===== config.mk =====
export PLATFORM = ihp-sg13g2
export DESIGN_NAME = bit_deserializer
export DESIGN_NICKNAME = d
export VERILOG_FILES = /design/src/rtl/rx_pkg.sv /design/src/rtl/word_hold_reg.sv /design/src/rtl/bit_deserializer.sv
export SDC_FILE = /design/constraint.sdc
export NUM_CORES = 1
export LEC_CHECK = 0
export ABC_AREA = 1
export ABC_CLOCK_PERIOD_IN_PS = 2910
export BUFFER_PORTS_ARGS = -buffer_cell sg13g2_buf_2
export CORE_MARGIN = 30
export CORE_UTILIZATION = 56
export CTS_CLUSTER_DIAMETER = 50
export CTS_CLUSTER_SIZE = 5
export DETAILED_ROUTE_END_ITERATION = 6
export PLACE_DENSITY = 0.83
export SKIP_CTS_REPAIR_TIMING = 1
export SLEW_MARGIN = 10
export SYNTH_ARGS = -nofsm -noshare
export SYNTH_HDL_FRONTEND = slang
export SYNTH_HIERARCHICAL = 1
export SYNTH_SLANG_ARGS = --single-unit

===== constraint.sdc =====
create_clock -name inClk -period 2.91 [get_ports inClk]
set_input_delay 0 -clock inClk [delete_from_list [all_inputs] [get_ports inClk]]
set_output_delay 0 -clock inClk [all_outputs]
set_load 0.01 [all_outputs]

===== src/rtl/rx_pkg.sv =====
// Shared receive-path definitions: default word width, collector state
// encoding and the helper that sizes the bit counter.
package rx_pkg;

  localparam int DESER_WIDTH_DEFAULT = 8;

  typedef enum logic {
    DS_IDLE    = 1'b0,
    DS_COLLECT = 1'b1
  } deser_state_t;

  // Counter width for a WIDTH-bit word; never narrower than one bit.
  function automatic int deser_cnt_width(input int width);
    return ($clog2(width) < 1) ? 1 : $clog2(width);
  endfunction

endpackage


===== src/rtl/word_hold_reg.sv =====
// Single-entry registered valid/ready output stage; full mirrors outValid
// so the collector can stall only the word-completing bit.
module word_hold_reg #(
  parameter int W = 8
) (
  input  logic         inClk,
  input  logic         inRstN,
  input  logic         load,
  input  logic [W-1:0] loadData,
  input  logic         outReady,
  output logic         outValid,
  output logic [W-1:0] outData,
  output logic         full
);

  logic         valid_q, valid_d;
  logic [W-1:0] data_q, data_d;

  // A load in the same cycle as a consume replaces the word and keeps valid set.
  always_comb begin
    valid_d = valid_q;
    data_d  = data_q;
    if (load) begin
      valid_d = 1'b1;
      data_d  = loadData;
    end else if (valid_q && outReady) begin
      valid_d = 1'b0;
    end
  end

  always_ff @(posedge inClk or negedge inRstN) begin
    if (!inRstN) begin
      valid_q <= 1'b0;
      data_q  <= '0;
    end else begin
      valid_q <= valid_d;
      data_q  <= data_d;
    end
  end

  assign outValid = valid_q;
  assign outData  = data_q;
  assign full     = valid_q;

endmodule


===== src/rtl/bit_deserializer.sv =====
// Serial-to-parallel deserializer: collects WIDTH bits per word through a
// valid/ready bit interface and hands finished words to word_hold_reg.
module bit_deserializer
  import rx_pkg::*;
#(
  parameter int WIDTH     = DESER_WIDTH_DEFAULT,
  parameter bit LSB_FIRST = 1'b1,
  localparam int CW       = deser_cnt_width(WIDTH)
) (
  input  logic             inClk,
  input  logic             inRstN,
  input  logic             inBit,
  input  logic             inValid,
  input  logic             inStart,
  output logic             inReady,
  output logic [WIDTH-1:0] outData,
  output logic             outValid,
  input  logic             outReady,
  output logic [CW-1:0]    outSel,
  output logic             outDrop,
  output deser_state_t     dbgState
);

  localparam logic [CW-1:0] LAST = CW'(WIDTH - 1);

  logic [CW-1:0]    cnt_q, cnt_d;
  logic [WIDTH-1:0] word_q, word_d;
  deser_state_t     state_q, state_d;
  logic             drop_q, drop_d;
  logic             accept;
  logic             load;
  logic [WIDTH-1:0] load_word;
  logic             full;
  logic [CW-1:0]    bit_idx;
  logic [CW-1:0]    bit_pos;

  // Only the completing bit waits for the output register to drain.
  assign inReady = !((cnt_q == LAST) && full && !outReady);
  assign accept  = inValid && inReady;

  always_comb begin
    cnt_d     = cnt_q;
    word_d    = word_q;
    state_d   = state_q;
    drop_d    = 1'b0;
    load      = 1'b0;
    load_word = word_q;
    bit_idx   = inStart ? '0 : cnt_q;
    bit_pos   = LSB_FIRST ? bit_idx : (LAST - bit_idx);
    if (accept) begin
      if (inStart) begin
        word_d = '0;
      end
      word_d[bit_pos] = inBit;
      if (inStart) begin
        // Resync: this bit is index 0; anything partial is thrown away.
        cnt_d   = CW'(1);
        state_d = DS_COLLECT;
        drop_d  = (cnt_q != '0);
      end else if (cnt_q == LAST) begin
        cnt_d     = '0;
        state_d   = DS_IDLE;
        load      = 1'b1;
        load_word = word_d;
      end else begin
        cnt_d   = cnt_q + CW'(1);
        state_d = DS_COLLECT;
      end
    end
  end

  always_ff @(posedge inClk or negedge inRstN) begin
    if (!inRstN) begin
      cnt_q   <= '0;
      word_q  <= '0;
      state_q <= DS_IDLE;
      drop_q  <= 1'b0;
    end else begin
      cnt_q   <= cnt_d;
      word_q  <= word_d;
      state_q <= state_d;
      drop_q  <= drop_d;
    end
  end

  word_hold_reg #(
    .W(WIDTH)
  ) u_hold (
    .inClk    (inClk),
    .inRstN   (inRstN),
    .load     (load),
    .loadData (load_word),
    .outReady (outReady),
    .outValid (outValid),
    .outData  (outData),
    .full     (full)
  );

  assign outSel   = cnt_q;
  assign outDrop  = drop_q;
  assign dbgState = state_q;

endmodule


; ---- After elaboration in Yosys (flattened, before gate mapping)
; Cells that the tools add are included.
[word_totals]
ff_bits = 22
inputBits = 6
output_inout_bits = 15
wordCells = 39
[classes]
n_addsub = 1
magnitude_cmp = 2
n_eq_ne = 1
mux = 20
reduce_logical = 9
[ops]
columns = cell, n
row1 = $mux 8, 5
row2 = $mux 1, 10
row3 = $mux 3, 3
row4 = $bwmux 8, 1
row5 = $logic_and 1x1->1, 5
row6 = $lt 3x4->1 const B, 1
row7 = $add 3x1->3 const B, 1
row8 = $demux 1 s3, 1
row9 = $eq 3x3->1 const B, 1
row10 = $ge 3x1->1 const B, 1
row11 = $reduce_bool 3->1, 1
row12 = $logic_not 1->1, 2
row13 = $reduce_bool 2->1, 1

; ---- Longest topological paths before layout
; Gate-level depths: netlist (run 1).
[depth]
ltp_word = 10
depth_mapped = 9
depth_no_buf = 8

; ---- Hierarchy
; Netlist (run 1), hierarchy kept.
[modules_own_cells]
columns = module, instances, cells_per_inst, area_per_inst_um2, seq_area_each_um2
row1 = bit_deserializer, 1, 106, 1389.8, 636.9
row2 = word_hold_reg, 1, 39, 780.2, 440.9

; ---- Least setup slack after synthesis (run 1)
; Ideal clock, no wire load.
[synth_timing]
path_kind = register -> register
from = register cnt_q[0], in the netlist outSel[0]
to = register u_hold.data_q[4], in the netlist u_hold/outData[4]
setup_ns = 0.116
arrival_time_ns = 0.907
required_time_ns = 2.794
slack_ns = 1.886
path_stages_with_launch = 9
n_path_buf = 1
synth_period_minus_slack_ns = 1.024
path_cell_list = dfrbpq_1 nand2_1 nor2b_1 nand2_1 nand3_1 nor2_1 buf_16 nand2_1 nand2_2
[synth_between]
word_cells_on_any_way = 18
cone_classes = order compare (2) / eq/ne (1) / mux (10) / reduce/logical (5)
[synth_rtl]
columns = element, line_no
row1 = from (decl), bit_deserializer.sv:26  ; logic [CW-1:0] cnt_q, cnt_d;
row2 = from (signal assigned), bit_deserializer.sv:79  ; cnt_q <= cnt_d;
row3 = $eq 3x3->1, bit_deserializer.sv:38  ; assign inReady = !((cnt_q == LAST) && full && !outReady);
row4 = $logic_and 1x1->1 (2 in a row), bit_deserializer.sv:38
row5 = $logic_not 1->1, bit_deserializer.sv:38
row6 = named net inReady, bit_deserializer.sv:15  ; output logic inReady,
row7 = $logic_and 1x1->1, bit_deserializer.sv:39  ; assign accept = inValid && inReady;
row8 = $mux 1, bit_deserializer.sv:50  ; if (accept) begin
row9 = named net load, bit_deserializer.sv:31  ; logic load;
row10 = to (signal assigned), word_hold_reg.sv:37  ; data_q <= data_d;
row11 = to (decl), word_hold_reg.sv:17  ; logic [W-1:0] data_q, data_d;
; The timed path passes the listed nets, and every way through them passes these cells.
; A chain may end at the register's enable or synchronous reset.

; ---- Worst setup path after layout (run 1)
[layout_timing]
from = register cnt_q[0], in the netlist outSel[0]
to = register u_hold.data_q[7], in the netlist u_hold/outData[7]
[layout_between]
word_cells_on_any_way = 18
cone_classes = order compare (2) / eq/ne (1) / mux (10) / reduce/logical (5)
[layout_rtl]
columns = element, line_no
row1 = $eq 3x3->1 *, "bit_deserializer.sv:38, bit_deserializer.sv:60"
row2 = $logic_and 1x1->1 (2 in a row), bit_deserializer.sv:38
row3 = $logic_not 1->1, bit_deserializer.sv:38
row4 = $logic_and 1x1->1, bit_deserializer.sv:39
row5 = $mux 1 *, bit_deserializer.sv:50
row6 = named net load, bit_deserializer.sv:31
; Mark *: on every way through the listed nets, which the timed path passes. The rest lies on a longest branch.

==> metrics.txt, run 1 <==
Final min period=between 1 and 1.5 ns; Detailed Route WL=3880 um; cell area after synthesis=about 2200 um^2; max-fanout violation count=0; Row Count=16; Hold Vio Cnt, Final=0; Root Driver=buf_2; Hold WS=0.0396 ns; # DRC=0; post-placement cell count=168; Routed WL per cell=approximately 22 um; synth cell count leaders=nand2_1, dfrbpq_1, nand2_2, nor2_1; maximum VDD drop=between 1 and 1.5 mV; TNS Setup=0 ns; required time of the critical path=2.99 ns; grt total ovfl=0; vias in the first global route=950; period utilisation layout=49.6%; max_slew headroom=80.9%; Mapped Cells=approximately 150; final design area excluding fillers=2400 um^2; top cells by area, synth=dfrbpq_1, nand2_1, nand2_2; Min-Delay Path Class=input port to asynchronous set/reset pin; CTS tree=built; top_reg_cell synth=dfrbpq_1; static leakage=94.2 nW; share of cells above drive strength 1=25.4%; Max Root-Sink Buffers=2; FF-to-FF setup slack=1.47 ns; worst slew pin tran=0.479 ns; total number of vias=1016; reg-to-reg startpoint=outSel[0]; Yosys top cell area share=about half; antenna cells=0; Die Ht=122 um; Yosys reg bits=22; clock latency on the worst-skew pair=~0.20 ns; combinational share of power=10.6%; Multi-input gate area=929 um^2; CP endpoint kind=flip-flop; setup violators final=0; outcome=finished, final reports clean; final total power=roughly 0.61 mW; # Taps=0; Int Pwr=0.496 mW; Synth cell types=19; R2R cell count=8; total CTS buffers=5; max_cap viols=0; Final Non-Filler Cells=177; CTS clk-pin slew, worst paths=around 0.07 ns; pre-CTS setup slack=roughly 1.5 ns; Achievable Freq=between 600 and 700 MHz; DP Wirelength=3090 um; Power Dens Cells=253 nW/um^2; R2R Path End=u_hold/outData[7]; sequential share of the synthesized area=about half; die area=roughly 15000 um^2; port buffer count=20; first-pass GRT wire length=about 6000 um; Top-Level Pins=21; Clk pwr share=between 15 and 20%; RSZ-0062 raised after global routing=no; Net Sw Power=0.113 mW; average cell area after synthesis=15.0 um^2; final clock skew=0.00628 ns; GPL Wtd Cong=~0.5; largest net degree at the start of global routing=9; Die X-Extent=between 100 and 150 um; Startpoint Class=flip-flop; H-tree depth=2; Mapped Nets=151; area of the core=3740 um^2; sw frac=18.5%; clock sink count=22; initial cell density of the core=57.9%; Initial DRC Count=75; Syn-to-layout area delta=10.6%; Setup CP Type=flip-flop to flip-flop; sequential share of power=73.0%; Via-to-Cell Ratio=roughly 5.7; post-synth top area cell=dfrbpq_1; Register Area=~1100 um^2; Fill cells=204; DP Area=2310 um^2; Final Util=64.1%; Warnings, synthesis=4; Worst EP arrival=1.53 ns; post-route ant nets=0; Critical Path Fanout Max=7; initial antenna violation count=0; drt first pass iters=4; Final Net Count=183; most frequent cell after synthesis=nand2_1; gr usage total=3.85%; Worst Setup Slack, final=roughly 1.5 ns; Slew Limit Fails=0
[worst max-delay path: stages, from the launching register on]
cell      delay [ns]
dfrbpq_1        0.25
nand2_1         0.08
nor2b_1         0.04
nand2_1         0.08
nand3_1         0.10
nor2_1          0.39
buf_1           0.24
nand2_1         0.10
nand2_2         0.04
[per-layer routing]
metal / part of all wire [%] / up-vias / wire length (um) / global-route usage [%]
Metal1: - / 527 / - / -
Metal5: 0 / - / 0 / 0
Metal3: 41 / 31 / 1600 / 5.39
Metal4: 4.2 / 0 / 163 / 0
Metal2: 54 / 458 / 2110 / 10.7
[layout by cell type, fill, tap and decap left out, drive strengths merged]
cell	Yosys	routed
nor2b	9	9
nand2b	1	1
nor2	11	11
dlygate4sd3	0	2
nor3	1	1
nand2	73	73
inv	8	10
dfrbpq	22	22
a22oi	1	1
buf	4	32
o21ai	8	8
and3	1	1
nand3	6	6
[how the worst max path moves through the flow]
stage	from	endpoint	slack, ns	cells past startpoint
3_5_place_dp	outSel[0]	u_hold/outData[7]	1.52	8
4_1_cts	outSel[0]	u_hold/outData[7]	1.48	8
5_1_grt	outSel[0]	u_hold/outData[0]	1.36	8
2_1_floorplan	outSel[0]	u_hold/outData[4]	1.89	8
6_report	outSel[0]	u_hold/outData[7]	1.47	8
3_3_place_gp	outSel[2]	u_hold/outData[7]	1.57	5
[power groups by stage]
stage | Combinational (mW) | Sequential (mW) | Clock, mW
floorplan | 0.0362 | 0.451 | 0
global placement | 0.0613 | 0.451 | 0
CTS | 0.0632 | 0.444 | 0.103
finish | 0.0643 | 0.444 | 0.0997
global route | 0.0719 | 0.445 | 0.114
detailed placement | 0.0629 | 0.452 | 0
[sequential cells by signal, summed over array words and instances, names as in the netlist]
| register | cells |
|---|---|
| dbgState | 1 |
| outDrop | 1 |
| outSel | 3 |
| u_hold/full | 1 |
| u_hold/outData | 8 |
| word_q | 8 |
[cell type report]
class                   count  share of cell area [%]
clock inverters             2                   0.454
inverters                   8                    3.02
clock buffers               5                    1.89
multi-input cells         111                    38.7
flip-flops and latches     22                    44.9
repair buffers             29                    11.0
[kinds of logic after synthesis]
logic type,synth area share (%)
buffers and inverters,7.53
and+or+nand+nor,39.0
DFF,49.7
AOI/OAI and AO/OA,3.84
Power figures use the tool's default switching activity.
==> run 2: changes to the inputs <==
--- a/config.mk
+++ b/config.mk
@@ -6,14 +6,14 @@
 export NUM_CORES = 1
 export LEC_CHECK = 0
 export ABC_AREA = 1
-export ABC_CLOCK_PERIOD_IN_PS = 2910
+export ABC_CLOCK_PERIOD_IN_PS = 1200
 export BUFFER_PORTS_ARGS = -buffer_cell sg13g2_buf_2
 export CORE_MARGIN = 30
-export CORE_UTILIZATION = 56
+export CORE_UTILIZATION = 50
 export CTS_CLUSTER_DIAMETER = 50
 export CTS_CLUSTER_SIZE = 5
 export DETAILED_ROUTE_END_ITERATION = 6
-export PLACE_DENSITY = 0.83
+export PLACE_DENSITY = 0.78
 export SKIP_CTS_REPAIR_TIMING = 1
 export SLEW_MARGIN = 10
 export SYNTH_ARGS = -nofsm -noshare
==> constraint.sdc (replaced) <==
create_clock -name inClk -period 1.2 [get_ports inClk]
set_input_delay 0 -clock inClk [delete_from_list [all_inputs] [get_ports inClk]]
set_output_delay 0 -clock inClk [all_outputs]
set_load 0.01 [all_outputs]
==> run 2 against run 1 <==
Clock power up 140%. Global-route usage down 0.35 points. Core utilization down 5.7 points. Largest power group unchanged. Flip-flop and latch count unchanged. Total power up 140%. Sequential power up 140%. Maximum frequency up 34%. Non-clock buffer count up 4. Clock-buffer cell count unchanged.
==> metrics.txt, run 2 (synthesized netlist as in run 1, its figures left out) <==
CP endpoint kind=flip-flop; Hold Vio Cnt, Final=0; share of cells above drive strength 1=26.5%; Root Driver=buf_2; Syn-to-layout area delta=12.9%; # Taps=0; worst slew pin tran=0.210 ns; Final Non-Filler Cells=~180; Achievable Freq=932 MHz; first-pass GRT wire length=slightly above 6000 um; Initial DRC Count=116; Routed WL per cell=20.9 um; port buffer count=20; Final min period=1.07 ns; Worst EP arrival=1.15 ns; vias in the first global route=1021; Slew Limit Fails=0; Crit-path slowest cell=dfrbpq_1; Critical path buffers and inverters=2; period utilisation layout=around 89%; antenna cells=0; drt first pass iters=4; GPL Wtd Cong=approximately 0.50; max_slew headroom=between 90% and 100%; delay-heaviest family, CP=simple AND/OR/NAND/NOR gates; Final Net Count=187; setup violators final=0; Top-Level Pins=21; CP dominant cell by count=nand2_1; area of the core=about 4200 um^2; grt total ovfl=0; clock latency on the worst-skew pair=0.20 ns; # DRC=0; post-placement cell count=171; Power Dens Cells=602 nW/um^2; outcome=finished, final reports clean; final clock skew=between 0.01 and 0.015 ns; post-route ant nets=0; DP Wirelength=3090 um; largest stage delay on the critical path=0.24 ns; initial cell density of the core=51.7%; max_cap viols=0; most common cell after layout, fill and taps aside=nand2_1; Startpoint Class=flip-flop; leading cell types in the layout, fill and taps excluded=nand2_1, buf_2, dfrbpq_1; Final Util=58.4%; total number of vias=990; gr usage total=3.50%; TNS Setup=0 ns; largest net degree at the start of global routing=9; Worst Setup Slack, final=~0.13 ns; CP cell instances=nand2_1, nor2b_1, nand2_1, nand3_1, nor2_1, buf_4, buf_2, nand2_1, nand2_2; Max Root-Sink Buffers=2; crit path from=outSel[0]; pre-CTS setup slack=~0.12 ns; CTS clk-pin slew, worst paths=0.07 ns; maximum VDD drop=4.20 mV; HP Start=inStart; Die X-Extent=about 130 um; max-fanout violation count=0; clock sink count=22; Die Ht=around 130 um; static leakage=119 nW; Setup CP Type=flip-flop to flip-flop; die area=15800 um^2; CTS tree=built; Critical Path Fanout Max=7; Row Count=17; H-tree depth=2; Detailed Route WL=3790 um; Min-Delay Path Class=input port to flip-flop; total CTS buffers=5; Via-to-Cell Ratio=5.47; required time of the critical path=1.28 ns; reg-to-reg startpoint=outSel[0]; initial antenna violation count=0; RSZ-0062 raised after global routing=no
[run 2: cell count changes in the layout (fill, tap and decap cells not counted)]
| cell | before | now |
|---|---|---|
| buf_2 | 25 | 27 |
| buf_4 | 0 | 1 |
| dlygate4sd3_1 | 2 | 3 |
[run 2: area by class of cell]
| class | instances | area (um^2) |
|---|---|---|
| multi-input combinational | 111 | 929 |
| inverter | 8 | 72.6 |
| timing repair buffer | 33 | 314 |
| fill | 241 | 1750 |
| sequential | 22 | 1080 |
| clock inverter | 2 | 10.9 |
| clock buffer | 5 | 45.4 |
[run 2: worst paths after layout]
| check | to | slack [ns] | cells after the start |
|---|---|---|---|
| worst max-delay path | u_hold/outData[6] | 0.13 | 9 |
| worst min-delay path | outDrop | 0.02 | 2 |
| worst max register to register | u_hold/outData[6] | 0.13 | 9 |
| worst min register to register | u_hold/outData[4] | 0.29 | 2 |
| max in group asynchronous | u_hold/outData[6] | 0.86 | 2 |
| min in group asynchronous | word_q[7] | 0.05 | 1 |
[run 2: routing by layer]
metal	vias to the layer above	routed length (um)	GRT usage, %
Metal5	-	0	0
Metal1	537	-	-
Metal3	27	1570	5.16
Metal4	0	160	0
Metal2	426	2060	9.34
[run 2: per-stage QoR]
step,power [mW],hold WS [ns],area (um^2)
6_report,1.47,0.0223,2450
5_1_grt,1.53,0.00869,2450
4_1_cts,1.48,-0.0247,2400
3_5_place_dp,1.25,0.202,2340
3_3_place_gp,1.24,0.195,2340
2_1_floorplan,1.18,0.0970,2170
[run 2: power by group]
part	switching (mW)	total, mW	internal, mW
Combinational	0.0891	0.158	0.0685
Clock	0.153	0.242	0.0884
Sequential	0.0283	1.08	1.05
==> run 3: changes to the inputs <==
--- a/config.mk
+++ b/config.mk
@@ -9,11 +9,11 @@
 export ABC_CLOCK_PERIOD_IN_PS = 1200
 export BUFFER_PORTS_ARGS = -buffer_cell sg13g2_buf_2
 export CORE_MARGIN = 30
-export CORE_UTILIZATION = 50
+export CORE_UTILIZATION = 42
 export CTS_CLUSTER_DIAMETER = 50
 export CTS_CLUSTER_SIZE = 5
 export DETAILED_ROUTE_END_ITERATION = 6
-export PLACE_DENSITY = 0.78
+export PLACE_DENSITY = 0.68
 export SKIP_CTS_REPAIR_TIMING = 1
 export SLEW_MARGIN = 10
 export SYNTH_ARGS = -nofsm -noshare
==> run 3 against run 2 <==
The flow now finishes with violations (negative hold slack). Sequential share of layout area increased by 0.23 points. Flip-flop and latch count unchanged. Register-to-register slack about the same. Wire length increased by 3.0%. Maximum frequency decreased by 0.39%. Combinational power decreased by 3%. Clock power increased by 31%. Die area increased by 9.8%. Critical path depth increased by 1. Final cell count decreased by 1.7%. Non-clock buffer count decreased by 3. Critical path type unchanged. Critical endpoint unchanged.
==> metrics.txt, run 3 (synthesized netlist as in run 1, its figures left out) <==
GPL Wtd Cong=roughly 0.49; total number of vias=983; die area=17400 um^2; initial antenna violation count=0; Die Ht=132 um; final clock skew=0.00689 ns; Critical Path Fanout Max=7; Slew Limit Fails=0; R2R Path End=u_hold/outData[6]; leading cell types in the layout, fill and taps excluded=nand2_1, dfrbpq_1, buf_2; period utilisation layout=around 90%; H-tree depth=2; failing checks=negative hold slack; Hold Vio Cnt, Final=1; routed wl Metal4=81 um; TNS Setup=0 ns; maximum VDD drop=5.36 mV; DRT Metal2 WL=between 2000 and 2500 um; Detailed Route WL=3900 um; Max Root-Sink Buffers=2; Final Net Count=~180; combinational share of power=9.8%; CTS clk-pin slew, worst paths=0.05 ns; first-pass GRT wire length=~6600 um; sw frac=17.8%; CP cell instances=nand2_1, nor2b_1, nand2_1, nand3_1, nor2_2, buf_8, inv_16, buf_1, nand2_2, nand2_2; gr usage total=3.37%; Routed WL per cell=21.9 um; FF-to-FF setup slack=0.12 ns; largest net degree at the start of global routing=9; Min-Delay Path Class=input port to flip-flop; RSZ-0062 raised after global routing=no; max_slew headroom=91.3%; Syn-to-layout area delta=12.3%; Setup CP Type=flip-flop to flip-flop; post-route ant nets=0; share of cells above drive strength 1=between 20% and 30%; max-fanout violation count=0; area of the core=4870 um^2; Power Dens Cells=637 nW/um^2; Final Util=between 50% and 60%; Root Driver=buf_4; max_cap viols=0; Net Sw Power=0.276 mW; reg-to-reg startpoint=outSel[0]; Initial DRC Count=100; Row Count=18; antenna cells=0; clock latency on the worst-skew pair=0.19 ns; Via-to-Cell Ratio=5.52; largest stage delay on the critical path=0.24 ns; Startpoint Class=flip-flop; Crit-path slowest cell=dfrbpq_1; Int Pwr=about 1.3 mW; # Taps=0; vias in the first global route=1048; Top-Level Pins=21; worst hold endpoint=word_q[0]; Worst EP arrival=1.15 ns; outcome=complete, but fails checks; most common cell after layout, fill and taps aside=nand2_1; worst slew pin tran=between 0.2 and 0.25 ns; static leakage=161 nW; clock sink count=22; Final min period=1.08 ns; DP Wirelength=3120 um; pre-CTS setup slack=0.140 ns; CP endpoint kind=flip-flop; Clk pwr share=20.4%; HP Start=inBit; required time of the critical path=1.27 ns; initial cell density of the core=44.6%; grt total ovfl=0; R2R cell count=10; Die X-Extent=132 um; total CTS buffers=5; setup violators final=0; Fill cells=between 300 and 400; Achievable Freq=929 MHz; drt first pass iters=4; # DRC=0; Worst Setup Slack, final=between 0.1 and 0.15 ns; Hold WS=-0.00373 ns; CTS tree=built; WL Metal3=between 1500 and 2000 um; port buffer count=20; sequential share of power=a little over two thirds; hold depth=3
run 3: cell count changes in the layout (fill, tap and decap cells not counted), sizes merged:
cell and delta:
dlygate4sd3 -3
run 3: power groups by stage:
stage | Clock (mW) | Combinational, mW | Sequential [mW]
floorplan | 0 | 0.0878 | 1.09
global placement | 0 | 0.152 | 1.09
detailed placement | 0 | 0.154 | 1.10
CTS | 0.334 | 0.156 | 1.08
global route | 0.363 | 0.175 | 1.09
finish | 0.317 | 0.153 | 1.08
run 3: how the worst max path moves through the flow:
stage,from,end,cells after the start
finish,outSel[0],u_hold/outData[6],10
global placement,outSel[2],u_hold/outData[2],6
detailed placement,outSel[0],u_hold/outData[1],9
CTS,outSel[0],u_hold/outData[5],9
floorplan,outSel[0],u_hold/outData[4],8
global route,outSel[0],u_hold/outData[0],9
run 3: critical path: cells and delay by family, from the launching register on:
kind	cells	cell delay, ns
buffers and inverters	3	0.25
flip-flops	1	0.24
AND/OR/NAND/NOR	7	0.46
run 3: layout make-up:
| type | count | area [um^2] | share of cell area, % |
|---|---|---|---|
| sequential | 22 | 1080 | 44.2 |
| clock buffer | 5 | 72.6 | 2.98 |
| timing repair buffer | 30 | 270 | 11.1 |
| multi-input combinational | 111 | 933 | 38.3 |
| inverter | 8 | 72.6 | 2.98 |
| clock inverter | 2 | 10.9 | 0.447 |
run 3: stage by stage:
| step | instances | instance area (um^2) | power (mW) |
|---|---|---|---|
| 3_3_place_gp | 171 | 2350 | 1.25 |
| 5_1_grt | 178 | 2440 | 1.62 |
| 3_5_place_dp | 171 | 2350 | 1.25 |
| 6_report | 178 | 2440 | 1.55 |
| 2_1_floorplan | 145 | 2170 | 1.18 |
| 4_1_cts | 178 | 2430 | 1.57 |
run 3: layer usage:
layer | share of wire [%] | vias to the layer above | track usage [%]
Metal4 | 2.1 | 0 | 0
Metal3 | 42 | 16 | 5.00
Metal5 | 0 | - | 0
Metal2 | 55 | 432 | 8.91
Metal1 | - | 535 | -
